==> src/rtl/tdes_round_sequencer.sv <==
// Triple-DES round sequencer: walks the iterative DES round core through
// PASSES x ROUNDS Feistel rounds per 64-bit chunk and drives the per-round
// key select, direction and subkey index as registered outputs.
// Optional build macro: TDES_SINGLE_MODE_EN (adds single_des, one-pass DES).
module tdes_round_sequencer #(
  parameter int ROUNDS = 16,
  parameter int PASSES = 3
) (
  input  logic       HCLK,
  input  logic       HRESET,
  input  logic       keys_valid,
  input  logic       enc_dec,
`ifdef TDES_SINGLE_MODE_EN
  input  logic       single_des,
`endif
  input  logic       in_valid,
  output logic       in_ready,
  output logic       out_valid,
  input  logic       out_ready,
  output logic       load_block,
  output logic       round_en,
  output logic [1:0] key_sel,
  output logic       des_decrypt,
  output logic [3:0] subkey_idx,
  output logic       pass_done,
  output logic       busy
);

  localparam int RW = (ROUNDS > 1) ? $clog2(ROUNDS) : 1;
  localparam int PW = (PASSES > 1) ? $clog2(PASSES) : 1;
  localparam logic [RW-1:0] LAST_ROUND = RW'(ROUNDS - 1);
  localparam logic [RW-1:0] PREV_ROUND = RW'(ROUNDS - 2);
  localparam logic [PW-1:0] LAST_PASS  = PW'(PASSES - 1);

  typedef enum logic [1:0] {IDLE, LOAD, ROUND, DONE} state_t;

  state_t        state;
  logic [RW-1:0] roundCnt;
  logic [PW-1:0] passCnt;
  logic          modeQ;
  logic          singleQ;
  logic [PW-1:0] lastPass;

  // EDE for encrypt (K1 enc, K2 dec, K3 enc), reversed DED for decrypt.
  function automatic logic [1:0] passKey(input logic [PW-1:0] p, input logic mode,
                                         input logic single);
    if (single) return 2'd0;
    return mode ? (2'd2 - 2'(p)) : 2'(p);
  endfunction

  // Middle pass runs opposite to the outer passes; single DES follows the mode.
  function automatic logic passDir(input logic [PW-1:0] p, input logic mode,
                                   input logic single);
    if (single) return mode;
    return mode ^ (p == PW'(1));
  endfunction

  // Decrypt walks the key schedule backwards.
  function automatic logic [3:0] subkeyOf(input logic dir, input logic [RW-1:0] r);
    return dir ? 4'(LAST_ROUND - r) : 4'(r);
  endfunction

  // Ready is a direct view of state so keys_valid gates acceptance the same cycle.
  assign in_ready = (state == IDLE) && keys_valid;
  assign lastPass = singleQ ? '0 : LAST_PASS;

`ifndef TDES_SINGLE_MODE_EN
  assign singleQ = 1'b0;
`endif

  // Control FSM: outputs are loaded with the values for the state being entered.
  always_ff @(posedge HCLK) begin
    if (HRESET) begin
      state       <= IDLE;
      roundCnt    <= '0;
      passCnt     <= '0;
      modeQ       <= 1'b0;
`ifdef TDES_SINGLE_MODE_EN
      singleQ     <= 1'b0;
`endif
      out_valid   <= 1'b0;
      load_block  <= 1'b0;
      round_en    <= 1'b0;
      key_sel     <= 2'd0;
      des_decrypt <= 1'b0;
      subkey_idx  <= 4'd0;
      pass_done   <= 1'b0;
      busy        <= 1'b0;
    end else begin
      case (state)
        IDLE: begin
          if (in_valid && in_ready) begin
            modeQ      <= enc_dec;
`ifdef TDES_SINGLE_MODE_EN
            singleQ    <= single_des;
`endif
            load_block <= 1'b1;
            busy       <= 1'b1;
            state      <= LOAD;
          end
        end
        LOAD: begin
          load_block  <= 1'b0;
          roundCnt    <= '0;
          passCnt     <= '0;
          round_en    <= 1'b1;
          key_sel     <= passKey('0, modeQ, singleQ);
          des_decrypt <= passDir('0, modeQ, singleQ);
          subkey_idx  <= subkeyOf(passDir('0, modeQ, singleQ), '0);
          pass_done   <= 1'b0;
          state       <= ROUND;
        end
        ROUND: begin
          if (roundCnt == LAST_ROUND) begin
            roundCnt  <= '0;
            passCnt   <= passCnt + PW'(1);
            pass_done <= 1'b0;
            if (passCnt == lastPass) begin
              round_en    <= 1'b0;
              key_sel     <= 2'd0;
              des_decrypt <= 1'b0;
              subkey_idx  <= 4'd0;
              out_valid   <= 1'b1;
              state       <= DONE;
            end else begin
              key_sel     <= passKey(passCnt + PW'(1), modeQ, singleQ);
              des_decrypt <= passDir(passCnt + PW'(1), modeQ, singleQ);
              subkey_idx  <= subkeyOf(passDir(passCnt + PW'(1), modeQ, singleQ), '0);
            end
          end else begin
            roundCnt   <= roundCnt + RW'(1);
            subkey_idx <= subkeyOf(des_decrypt, roundCnt + RW'(1));
            pass_done  <= (roundCnt == PREV_ROUND);
          end
        end
        DONE: begin
          if (out_ready) begin
            out_valid <= 1'b0;
            busy      <= 1'b0;
            state     <= IDLE;
          end
        end
        default: state <= IDLE;
      endcase
    end
  end

endmodule
==> config.mk <==
export PLATFORM = ihp-sg13g2
export DESIGN_NAME = tdes_round_sequencer
export DESIGN_NICKNAME = d
export VERILOG_FILES = /design/src/rtl/tdes_round_sequencer.sv
export SDC_FILE = /design/constraint.sdc
export NUM_CORES = 1
export LEC_CHECK = 0
export BUFFER_PORTS_ARGS = -buffer_cell sg13g2_buf_2
export CORE_MARGIN = 20
export CORE_UTILIZATION = 45
export CTS_CLUSTER_DIAMETER = 30
export CTS_CLUSTER_SIZE = 8
export DETAILED_ROUTE_END_ITERATION = 7
export PLACE_DENSITY = 0.72
export REMOVE_ABC_BUFFERS = 1
export SLEW_MARGIN = 20
export SYNTH_ARGS = -nofsm -noshare
export SYNTH_HDL_FRONTEND = slang
export SYNTH_SLANG_ARGS = --single-unit
==> constraint.sdc <==
create_clock -name HCLK -period 1.3 [get_ports HCLK]
set_input_delay 0.13 -clock HCLK [delete_from_list [all_inputs] [get_ports HCLK]]
set_output_delay 0.13 -clock HCLK [all_outputs]
set_load 0.05 [all_outputs]
Word level (Yosys, flattened, before mapping)
Cells that the tools add are included.

Bits in registers: 21.

Multiplexer cells: 51. Add/subtract/negate cells: 4. Reductions and logical operators: 14. Bitwise operators: 1. Eq/ne operators: 11.

Operators by type and width (number): $mux W4 (6); $mux W1 (23); $mux W2 (11); $pmux W4 S2 (2); $pmux W1 S2 (6); $eq A4 B4 Y1 const B (2); $pmux W2 S2 (2); $pmux W2 S4 (1); $reduce_and A4 Y1 (2); $reduce_bool A2 Y1 (4); $eq A2 B2 Y1 const B (3); $ne A2 B2 Y1 const B (3); $reduce_and A2 Y1 (3); $reduce_and A3 Y1 (2); $add A4 B1 Y4 const B (1); $eq A2 B1 Y1 const B (2); $sub A4 B4 Y4 const A (1); $add A2 B1 Y2 const B (1); $logic_and A1 B1 Y1 (2); $logic_not A2 Y1 (1); $ne A2 B1 Y1 const B (1); $sub A2 B2 Y2 const A (1); $xor A1 B1 Y1 (1).

Depth between registers and ports, before layout
Gate-level depths: netlist of the first run.

Word-level depth: 14. Mapped depth: 7.

Worst setup path before layout of the first run
Ideal clock, no wire load.

Path type: register -> register. Start: reg roundCnt[2]. End: reg subkey_idx[0]. Required time: 1162 ps. Data arrival time: 834 ps. Path buffers: 3. Cell stages (with the launch flop): 8. Library setup time: 138 ps. Path slack: 328 ps. Path through: dfrbpq_1 buf_8 and4_1 buf_8 and2_2 buf_8 nand2_2 a221oi_1.

Longest elaborated chain between the ends: 3.

Ends and longest elaborated chain: start: declaration (line 38) `logic [RW-1:0] roundCnt;`; start signal: assignment (line 131) `roundCnt <= roundCnt + RW'(1);`; $eq A4 B4 Y1 (line 114) `if (roundCnt == LAST_ROUND) begin`; $mux W4 (line 114); $pmux W4 S2 (line 90) `case (state)`; end signal: assignment (line 109) `subkey_idx <= subkeyOf(passDir('0, modeQ, singleQ), '0);`; end signal: assignment (line 128) `subkey_idx <= subkeyOf(passDir(passCnt + PW'(1), modeQ, singleQ), '0);`; end signal: assignment (line 132) `subkey_idx <= subkeyOf(des_decrypt, roundCnt + RW'(1));`; end: declaration (line 24) `output logic [3:0] subkey_idx,`.

No other way between the ends. A chain may end at the register's enable or synchronous reset.

Final worst setup path of the first run
Start: reg roundCnt[2]. End: reg key_sel[1].

Longest elaborated chain between the ends: 3.

Ends and longest elaborated chain: $eq A4 B4 Y1 (line 114); $ne A2 B2 Y1 (no line); $reduce_and A2 Y1 (no line); end signal: assignment (line 107) `key_sel <= passKey('0, modeQ, singleQ);`; end signal: assignment (line 126) `key_sel <= passKey(passCnt + PW'(1), modeQ, singleQ);`; end: declaration (line 22) `output logic [1:0] key_sel,`.

No other way between the ends.

==> results of run 1 <==
-- layout make-up --
type	count	area, um^2	area share (%)
clock buffer	5	72.6	2.67
inverter	8	43.5	1.60
tie	21	152	5.60
timing repair buffer	32	265	9.73
sequential	21	1030	37.8
clock inverter	3	16.3	0.600
multi-input combinational	117	1140	42.0
-- kinds of logic (layout without fill, tap and decap cells) --
| family | after synthesis | count (layout) | synth area share, % |
|---|---|---|---|
| buffers and inverters | 21 | 48 | 9.43 |
| multiplexers | 2 | 2 | 1.51 |
| XOR/XNOR | 4 | 4 | 2.41 |
| AND/OR/NAND/NOR | 68 | 68 | 25.7 |
| other | 1 | 21 | 0.302 |
| AO/OA/AOI/OAI | 43 | 43 | 17.9 |
| flip-flops | 21 | 21 | 42.8 |
-- worst max-delay path by stage --
| stage | endpoint | depth (start not counted) |
|---|---|---|
| after floorplan | subkey_idx[0] | 4 |
| after global placement | modeQ | 4 |
| after detailed placement | key_sel[1] | 5 |
| after CTS | key_sel[1] | 5 |
| after global routing | key_sel[1] | 5 |
| final | key_sel[1] | 5 |
-- metrics by stage --
step	setup slack, ns	std cells	util, %	power (mW)	hold WS [ns]
after floorplan	0.246	167	-	1.00	0.183
after global placement	0.273	199	53.0	1.04	0.286
after detailed placement	0.177	199	53.0	1.05	0.294
after CTS	0.166	207	54.8	1.34	0.109
after global routing	0.0392	207	54.8	1.38	0.117
final	0.157	207	54.8	1.34	0.119
-- placed cells by master (no fill, tap or decap), types with 2 or more instances in the layout --
cell type	count
sg13g2_inv_1	11
sg13g2_dfrbpq_1	21
sg13g2_buf_4	5
sg13g2_nor2b_1	7
sg13g2_xnor2_1	2
sg13g2_xor2_1	2
sg13g2_nor4_1	2
sg13g2_a21o_1	3
sg13g2_nand3b_1	3
sg13g2_nor3_1	5
sg13g2_nand2_1	10
sg13g2_mux2_1	2
sg13g2_and3_1	2
sg13g2_o21ai_1	14
sg13g2_buf_2	18
sg13g2_a21oi_1	20
sg13g2_tiehi	21
sg13g2_nand4_1	2
sg13g2_nand3_1	12
sg13g2_nor2_1	11
sg13g2_a221oi_1	5
sg13g2_nand2b_1	5
sg13g2_buf_1	14
sg13g2_and2_1	4
-- layer usage --
metal	GRT usage, %	vias to the layer above	wire length [um]
Metal4	0.344	0	218
Metal2	13.0	549	2310
Metal1	-	640	-
Metal3	7.76	32	1860
Metal5	0	-	0
-- power by group through the flow --
stage          sequential, mW  combinational (mW)  clock [mW]
5_1_grt                 0.913               0.137       0.335
6_report                0.912               0.124       0.300
3_5_place_dp            0.923               0.124           0
3_3_place_gp            0.922               0.122           0
2_1_floorplan           0.950              0.0497           0
4_1_cts                 0.912               0.124       0.307
-- flip-flops by register name, indices dropped and copies added, names as in the netlist --
register     cells
modeQ            1
pass_done        1
busy             1
subkey_idx       4
key_sel          2
round_en         1
des_decrypt      1
roundCnt         4
load_block       1
state            2
out_valid        1
passCnt          2
==> flow_metrics.tcl, run 1 <==
set metrics [dict create \
    p_int_mw 1.09 \
    portBuffers 18 \
    layout-drive-gt1-share_pct 13.0 \
    worstSetupPathType "register to register" \
    r2r_end "key_sel[1]" \
    core_area_um2 4960 \
    fin_worst_skew_ns 0.00776 \
    synth_cell_type_count 32 \
    wire_length_per_cell_after_detailed_routing_um 21.2 \
    regToRegStartpoint "roundCnt[2]" \
    grt_first_pass_wirelength_um 7220 \
    ys_seq_area_share_pct 42.8 \
    post_synth.cell_area_avg_um2 15.0 \
    ctsHoldBuffers 0 \
    die_h_um 113 \
    post-route-drc-count 0 \
    timing.slew.headroom_pct 89.1 \
    r2r_slack_ns 0.16 \
    area_growth_syn_to_layout_pct 13.1 \
    final_max_slew_viol_count 0 \
    clock_path_buffers 2 \
    fin_crit_share_pct 87.9 \
    global_route.overflow_total 0 \
    timing.hold.worst_endpoint "load_block" \
    drc_marker_count_from_the_first_detailed_route_iteration 67 \
    largest_incremental_delay_on_the_critical_path_ns 0.28 \
    place.detailed.hpwl_um 3490 \
    worstSkewPairLatency_ns 0.19 \
    first_global_vias 1226 \
    die_width_um 113 \
    post_dp_cell_area_um2 2630 \
    cts_root_buf "sg13g2_buf_4" \
    hold-path-cell-count 2 \
    cts_tree "built" \
    fillerInstances 298 \
    worstPathArrival_ns 1.20 \
    yosysWarningCount 1 \
    dominantRegCellSynth "sg13g2_dfrbpq_1" \
    irDropWorstVdd_mv 6.56 \
    cell_types_with_the_largest_area_share_after_synthesis "sg13g2_dfrbpq_1 43%, sg13g2_a21oi_1 7.5%, sg13g2_o21ai_1 5.3%" \
    clock-sinks 21 \
    routed_via_density 5.90 \
    grt_antenna_before_repair 0 \
    placementRows 18 \
    worstPathCellList "buf_1, nand4_1, a21oi_1, a21o_1, a221oi_1" \
    timing_worst_slew_pin_value_ns 0.273 \
    share_clk_of_total_power_pct 22.4 \
    finalSetupTns_ns 0 \
    postCtsSetupBuffers 0 \
    worstSetupStartpointType "register" \
    tritoncts.num_buffers 5 \
    crit_required_ns 1.36 \
    comb_pwr_share_pct 9.3 \
    routed_wirelength_um 4390 \
    drv_fanout 0 \
    outcome "finished, final reports clean" \
    floorplan.tapcells 0 \
    initial_core_util_pct 48.5 \
    synth-seq-cells 21 \
    die_area_um2 12800 \
    power_density_nw_per_um2 491 \
    cp-end-kind "register" \
    post-synth-top-area-fraction_pct 42.8 \
    cpMaxStageDelayCell "sg13g2_nand4_1" \
    power_switching_share_pct 18.6 \
    synth_top_area_cell "sg13g2_dfrbpq_1" \
    r2r_cells 5 \
    grt_use_total_pct 5.09 \
    synth.most_common_cell "sg13g2_dfrbpq_1" \
    leakage_nw 147 \
    path_max_fanout 5 \
    top_cell_types_by_occurrence_after_synthesis "21 x sg13g2_dfrbpq_1, 20 x sg13g2_a21oi_1, 14 x sg13g2_o21ai_1, 12 x sg13g2_nand3_1, 11 x sg13g2_nor2_1" \
    antennaDiodeCount 0 \
    final_area_um2 2720 \
    cts_htree_levels 2 \
    path_clk_slew_ns 0.05 \
    via_count 1221 \
    pin_count_of_the_biggest_net_entering_global_routing 9 \
    firstDrtPassIters 4 \
    timing.final.hold_violations 0 \
    synthesis.area_um2 2410 \
    worst_setup_sp "roundCnt[2]" \
    crit_buf_inv 1 \
    gp_congestion 0.476 \
    maxCapViolCount 0 \
    power.sequential.fraction_pct 68.3 \
    critical-path-top-delay-family "compound AO/OA/AOI/OAI gates" \
    nets 212 \
    hold_class "input port to register" \
    number_of_gates_resized_after_cts 0 \
    setup-violations-final 0 \
    total_switching_power_mw 0.248 \
    io_pins 19 \
    synth_cells 160 \
    final_period_minus_worst_setup_slack_ns 1.14 \
    antenna_violating_nets_post_route 0 \
    grt_setup_unrepaired "false" \
    max_freq_mhz 875 \
    hp-start "HRESET" \
]
(Power assumes the default switching activity.)
==> run 2: changes to the inputs <==
--- a/config.mk
+++ b/config.mk
@@ -11,7 +11,7 @@
 export CTS_CLUSTER_DIAMETER = 30
 export CTS_CLUSTER_SIZE = 8
 export DETAILED_ROUTE_END_ITERATION = 7
-export PLACE_DENSITY = 0.72
+export PLACE_DENSITY = 0.74
 export REMOVE_ABC_BUFFERS = 1
 export SLEW_MARGIN = 20
 export SYNTH_ARGS = -nofsm -noshare
==> run 2 against run 1 <==
Compared with the run above:
- register-to-register slack better by 0.03 ns
- sequential power barely moved
- setup slack gained 0.030 ns
- first-iteration DRC count up 81%
- flip-flop and latch count unchanged
- largest cell class unchanged
- highest routed layer unchanged
==> flow_metrics.tcl, run 2 (same netlist as run 1, synthesis figures left out) <==
set metrics [dict create \
    r2r_cells 5 \
    first_global_vias 1231 \
    finalSetupTns_ns 0 \
    mostFrequentLayoutCells "21 x sg13g2_dfrbpq_1, 21 x sg13g2_tiehi, 20 x sg13g2_a21oi_1, 18 x sg13g2_buf_2, 14 x sg13g2_o21ai_1" \
    cpMaxStageDelayCell "sg13g2_nand4_1" \
    clock_path_buffers 2 \
    routed_wirelength_um 4460 \
    r2r_slack_ns 0.19 \
    worstSetupPathType "register to register" \
    drv_fanout 0 \
    grt_first_pass_wirelength_um 7340 \
    antenna_violating_nets_post_route 0 \
    leakage_nw 149 \
    cts_htree_levels 2 \
    regToRegStartpoint "roundCnt[0]" \
    worstSetupStartpointType "register" \
    worstPathCellList "buf_1, nand4_1, nor4_1, o21ai_1, a21oi_1" \
    final_max_slew_viol_count 0 \
    layout.core_utilization_pct 54.7 \
    setup-violations-final 0 \
    irDropWorstVdd_mv 5.45 \
    timing_worst_slew_pin_value_ns 0.268 \
    grt_use_total_pct 5.17 \
    fin_worst_skew_ns 0.00533 \
    crit_buf_inv 1 \
    register_area_um2 1030 \
    gp_congestion 0.485 \
    fin_crit_share_pct 85.6 \
    number_of_gates_resized_after_cts 0 \
    worstPathArrival_ns 1.18 \
    cts_tree "built" \
    multi_input_logic_area_um2 1140 \
    place.detailed.hpwl_um 3480 \
    outcome "finished, final reports clean" \
    final_period_minus_worst_setup_slack_ns 1.11 \
    ctsHoldBuffers 0 \
    portBuffers 18 \
    nets 211 \
    grt_setup_unrepaired "false" \
    path_max_fanout 7 \
    worstSkewPairLatency_ns 0.19 \
    total_power_mw 1.34 \
    initial_core_util_pct 48.5 \
    via_count 1226 \
    max_freq_mhz 899 \
    largest_incremental_delay_on_the_critical_path_ns 0.27 \
    io_pins 19 \
    worst_slack_ns 0.187 \
    r2r_end "key_sel[0]" \
    largestRegisters "roundCnt (4), subkey_idx (4)" \
    firstDrtPassIters 4 \
    grt_antenna_before_repair 0 \
    final_area_um2 2710 \
    global_route.overflow_total 0 \
    pin_count_of_the_biggest_net_entering_global_routing 9 \
    worst_setup_path_endpoint "key_sel[0]" \
    layout-drive-gt1-share_pct 13.1 \
    antennaDiodeCount 0 \
    worst_setup_sp "roundCnt[0]" \
    area_growth_syn_to_layout_pct 12.8 \
    die_width_um 113 \
    maxCapViolCount 0 \
    routed_via_density 5.95 \
    floorplan.tapcells 0 \
    core_area_um2 4960 \
    wire_length_per_cell_after_detailed_routing_um 21.6 \
    detailedPlace.worstSlack_ns 0.216 \
    die_h_um 113 \
    critical-path-top-delay-family "simple AND/OR/NAND/NOR gates" \
    post_dp_cell_area_um2 2630 \
    placementRows 18 \
    fillerInstances 295 \
    timing.slew.headroom_pct 89.3 \
    postCtsSetupBuffers 0 \
    drc_marker_count_from_the_first_detailed_route_iteration 121 \
    crit_required_ns 1.37 \
    clock-sinks 21 \
    timing.final.hold_violations 0 \
    cts_root_buf "sg13g2_buf_4" \
    critical_path_depth 5 \
    tritoncts.num_buffers 5 \
    post-route-drc-count 0 \
    hold_class "input port to register" \
    cp-end-kind "register" \
    die_area_um2 12800 \
    power_density_nw_per_um2 493 \
    path_clk_slew_ns 0.05 \
]
-- run 2: how the worst min path moves through the flow --
stage / from / endpoint / slack [ns] / cells past startpoint
detailed placement: load_block / load_block / 0.29 / 2
CTS: HRESET / modeQ / 0.11 / 2
finish: HRESET / modeQ / 0.11 / 2
floorplan: HRESET / busy / 0.18 / 1
global route: HRESET / load_block / 0.11 / 2
global placement: busy / busy / 0.29 / 2
-- run 2: final cells by class --
type                            count  share of cell area [%]
Clock buffer                        5                    2.67
Inverter                            8                    1.60
Sequential cell                    21                    37.9
Tie cell                           21                    5.61
Multi-Input combinational cell    117                    42.1
Timing Repair Buffer               31                    9.49
Clock inverter                      3                   0.602
-- run 2: worst register-to-register path, stage delays in order, from the launching register on --
cell,delay [ns]
sg13g2_dfrbpq_1,0.22
sg13g2_buf_1,0.17
sg13g2_nand4_1,0.27
sg13g2_nor4_1,0.17
sg13g2_o21ai_1,0.09
sg13g2_a21oi_1,0.07
-- run 2: layer usage --
metal	up-vias	GRT usage (%)	wire, um
Metal4	0	0.267	164
Metal1	640	-	-
Metal3	42	7.61	1950
Metal5	-	0	0
Metal2	544	13.6	2340
-- run 2: power by group --
group,switching [mW],internal [mW]
registers,0.0128,0.899
clock network,0.155,0.149
logic,0.0840,0.0392
-- run 2: through the flow --
stage	hold WS, ns	cells
2_1_floorplan	0.183	167
3_3_place_gp	0.289	198
3_5_place_dp	0.290	198
4_1_cts	0.111	206
5_1_grt	0.112	206
6_report	0.111	206
==> run 3: changes to the inputs <==
--- a/config.mk
+++ b/config.mk
@@ -5,6 +5,7 @@
 export SDC_FILE = /design/constraint.sdc
 export NUM_CORES = 1
 export LEC_CHECK = 0
+export ABC_CLOCK_PERIOD_IN_PS = 1300
 export BUFFER_PORTS_ARGS = -buffer_cell sg13g2_buf_2
 export CORE_MARGIN = 20
 export CORE_UTILIZATION = 45
@@ -13,6 +14,7 @@
 export DETAILED_ROUTE_END_ITERATION = 7
 export PLACE_DENSITY = 0.74
 export REMOVE_ABC_BUFFERS = 1
+export SETUP_SLACK_MARGIN = 0.4
 export SLEW_MARGIN = 20
 export SYNTH_ARGS = -nofsm -noshare
 export SYNTH_HDL_FRONTEND = slang
==> run 3 against run 2 <==
Compared with the run above:
- maximum frequency rose by 12%
- wire length is 17% higher
- utilization rose by 6.5 points
- via count up 14%
- clock-buffer cell count unchanged
- flip-flop and latch count is the same
- design area rose by 12%
- first-iteration DRC count up 8.3%
- largest power group unchanged
==> flow_metrics.tcl, run 3 (same netlist as run 1, synthesis figures left out) <==
set metrics [dict create \
    final_period_minus_worst_setup_slack_ns 0.992 \
    r2r_slack_ns 0.31 \
    metal3_wirelength_from_detailed_routing_um 2070 \
    floorplan.tapcells 0 \
    antennaDiodeCount 0 \
    die_area_um2 12800 \
    place.detailed.hpwl_um 3480 \
    hold_class "input port to register" \
    timing.final.hold_violations 0 \
    pin_count_of_the_biggest_net_entering_global_routing 9 \
    irDropWorstVdd_mv 5.28 \
    via_count 1396 \
    grt_setup_unrepaired "true" \
    r2r_end "passCnt[0]" \
    critical-path-top-delay-family "buffers and inverters" \
    layout_commonest_cell "sg13g2_buf_1" \
    routed_wirelength_um 5230 \
    post-route-drc-count 0 \
    clock_path_buffers 2 \
    fin_worst_skew_ns 0.00458 \
    cts_htree_levels 2 \
    crit_required_ns 1.37 \
    hold-path-cell-count 2 \
    clock-sinks 21 \
    worstSkewPairLatency_ns 0.19 \
    worstSetupStartpointType "register" \
    power_density_nw_per_um2 449 \
    outcome "finished, final reports clean" \
    gp_congestion 0.485 \
    portBuffers 18 \
    leakage_nw 134 \
    firstDrtPassIters 4 \
    path_max_fanout 5 \
    die_width_um 113 \
    global_route.overflow_total 0 \
    first_global_vias 1323 \
    r2r_cells 6 \
    routed_via_density 5.97 \
    maxCapViolCount 0 \
    worst_setup_sp "roundCnt[2]" \
    detailedPlace.worstSlack_ns 0.216 \
    cpMaxStageDelayCell "sg13g2_dfrbpq_2" \
    worst_slack_ns 0.308 \
    core_area_um2 4960 \
    area_growth_syn_to_layout_pct 26.3 \
    cts_root_buf "sg13g2_buf_4" \
    largestRegisters "roundCnt (4), subkey_idx (4)" \
    tritoncts.num_buffers 5 \
    wire_length_per_cell_after_detailed_routing_um 22.3 \
    nets 239 \
    worstSetupPathType "register to register" \
    die_h_um 113 \
    cp-end-kind "register" \
    cts_tree "built" \
    path_clk_slew_ns 0.05 \
    setup-violations-final 0 \
    timing.slew.headroom_pct 93.3 \
    drc_marker_count_from_the_first_detailed_route_iteration 131 \
    regToRegStartpoint "roundCnt[2]" \
    grt_first_pass_wirelength_um 7980 \
    grt_use_total_pct 5.64 \
    wirelength_metal2_um 2670 \
    fillerInstances 271 \
    worstPathCellList "buf_4, nand4_1, buf_2, nor3_1, o21ai_1, a21oi_1" \
    final_max_slew_viol_count 0 \
    finalSetupTns_ns 0 \
    max_freq_mhz 1010 \
    drv_fanout 0 \
    route.metal4.wl_um 482 \
    timing_worst_slew_pin_value_ns 0.169 \
    antenna_violating_nets_post_route 0 \
    grt_antenna_before_repair 0 \
    placementRows 18 \
    mostFrequentLayoutCells "32 x sg13g2_buf_1, 22 x sg13g2_buf_2, 21 x sg13g2_tiehi, 19 x sg13g2_a21oi_1, 14 x sg13g2_o21ai_1" \
    largest_incremental_delay_on_the_critical_path_ns 0.22 \
    crit_buf_inv 2 \
    fin_crit_share_pct 76.3 \
    worstPathArrival_ns 1.06 \
    initial_core_util_pct 48.5 \
    critical_path_depth 6 \
    worst_setup_path_endpoint "passCnt[0]" \
    layout-drive-gt1-share_pct 22.2 \
    io_pins 19 \
]
==> run 3: worst min path at each step <==
stage                     slack (ns)    endpoint  startpoint
after CTS                       0.11       modeQ      HRESET
after floorplan                 0.18        busy      HRESET
after global routing            0.11  load_block      HRESET
after detailed placement        0.29  load_block  load_block
final                           0.11       modeQ      HRESET
after global placement          0.29        busy        busy
==> run 3: where the power goes <==
part	switching, mW	internal, mW
Sequential	0.0127	0.902
Clock	0.157	0.149
Combinational	0.0915	0.0538
Total	0.261	1.10
==> run 3: worst register-to-register path, stage by stage (launching register included) <==
cell	delay (ns)
sg13g2_dfrbpq_2	0.22
sg13g2_buf_4	0.11
sg13g2_nand4_1	0.14
sg13g2_buf_2	0.14
sg13g2_nor3_1	0.10
sg13g2_o21ai_1	0.08
sg13g2_a21oi_1	0.07
==> run 3: final cells by class <==
type	instances	area [um^2]	share of cell area (%)
tie cells	21	152	5.01
flip-flops and latches	21	1050	34.4
multi-input cells	117	1190	39.0
inverters	8	43.5	1.43
clock inverters	3	16.3	0.537
repair buffers	59	523	17.2
clock buffers	5	72.6	2.39
==> run 3: metal layers <==
metal | global-route usage (%) | share of wire (%) | vias up
Metal5 | 0 | 0 | -
Metal4 | 0.611 | 9.2 | 0
Metal3 | 7.99 | 40 | 87
Metal2 | 15.0 | 51 | 611
Metal1 | - | - | 698
==> run 3: through the flow <==
step / cell area [um^2] / total power [mW] / std cells / hold WS (ns) / utilization, %
final: 3040 / 1.37 / 234 / 0.109 / 61.2
after global routing: 3040 / 1.41 / 234 / 0.112 / 61.2
after CTS: 2880 / 1.35 / 222 / 0.111 / 58.0
after detailed placement: 2630 / 1.05 / 198 / 0.290 / 52.9
after global placement: 2630 / 1.04 / 198 / 0.289 / 52.9
after floorplan: 2370 / 1.00 / 167 / 0.183 / -
==> run 3: repair_timing <==
| action | in CTS | in global routing |
|---|---|---|
| setup endpoints to repair | 17 | 17 |
| hold buffers | 0 | 0 |
| pin swaps | 10 | 13 |
| gates resized for setup | 16 | 15 |
| hold endpoints to repair | 0 | 0 |
| setup buffers | 16 | 12 |
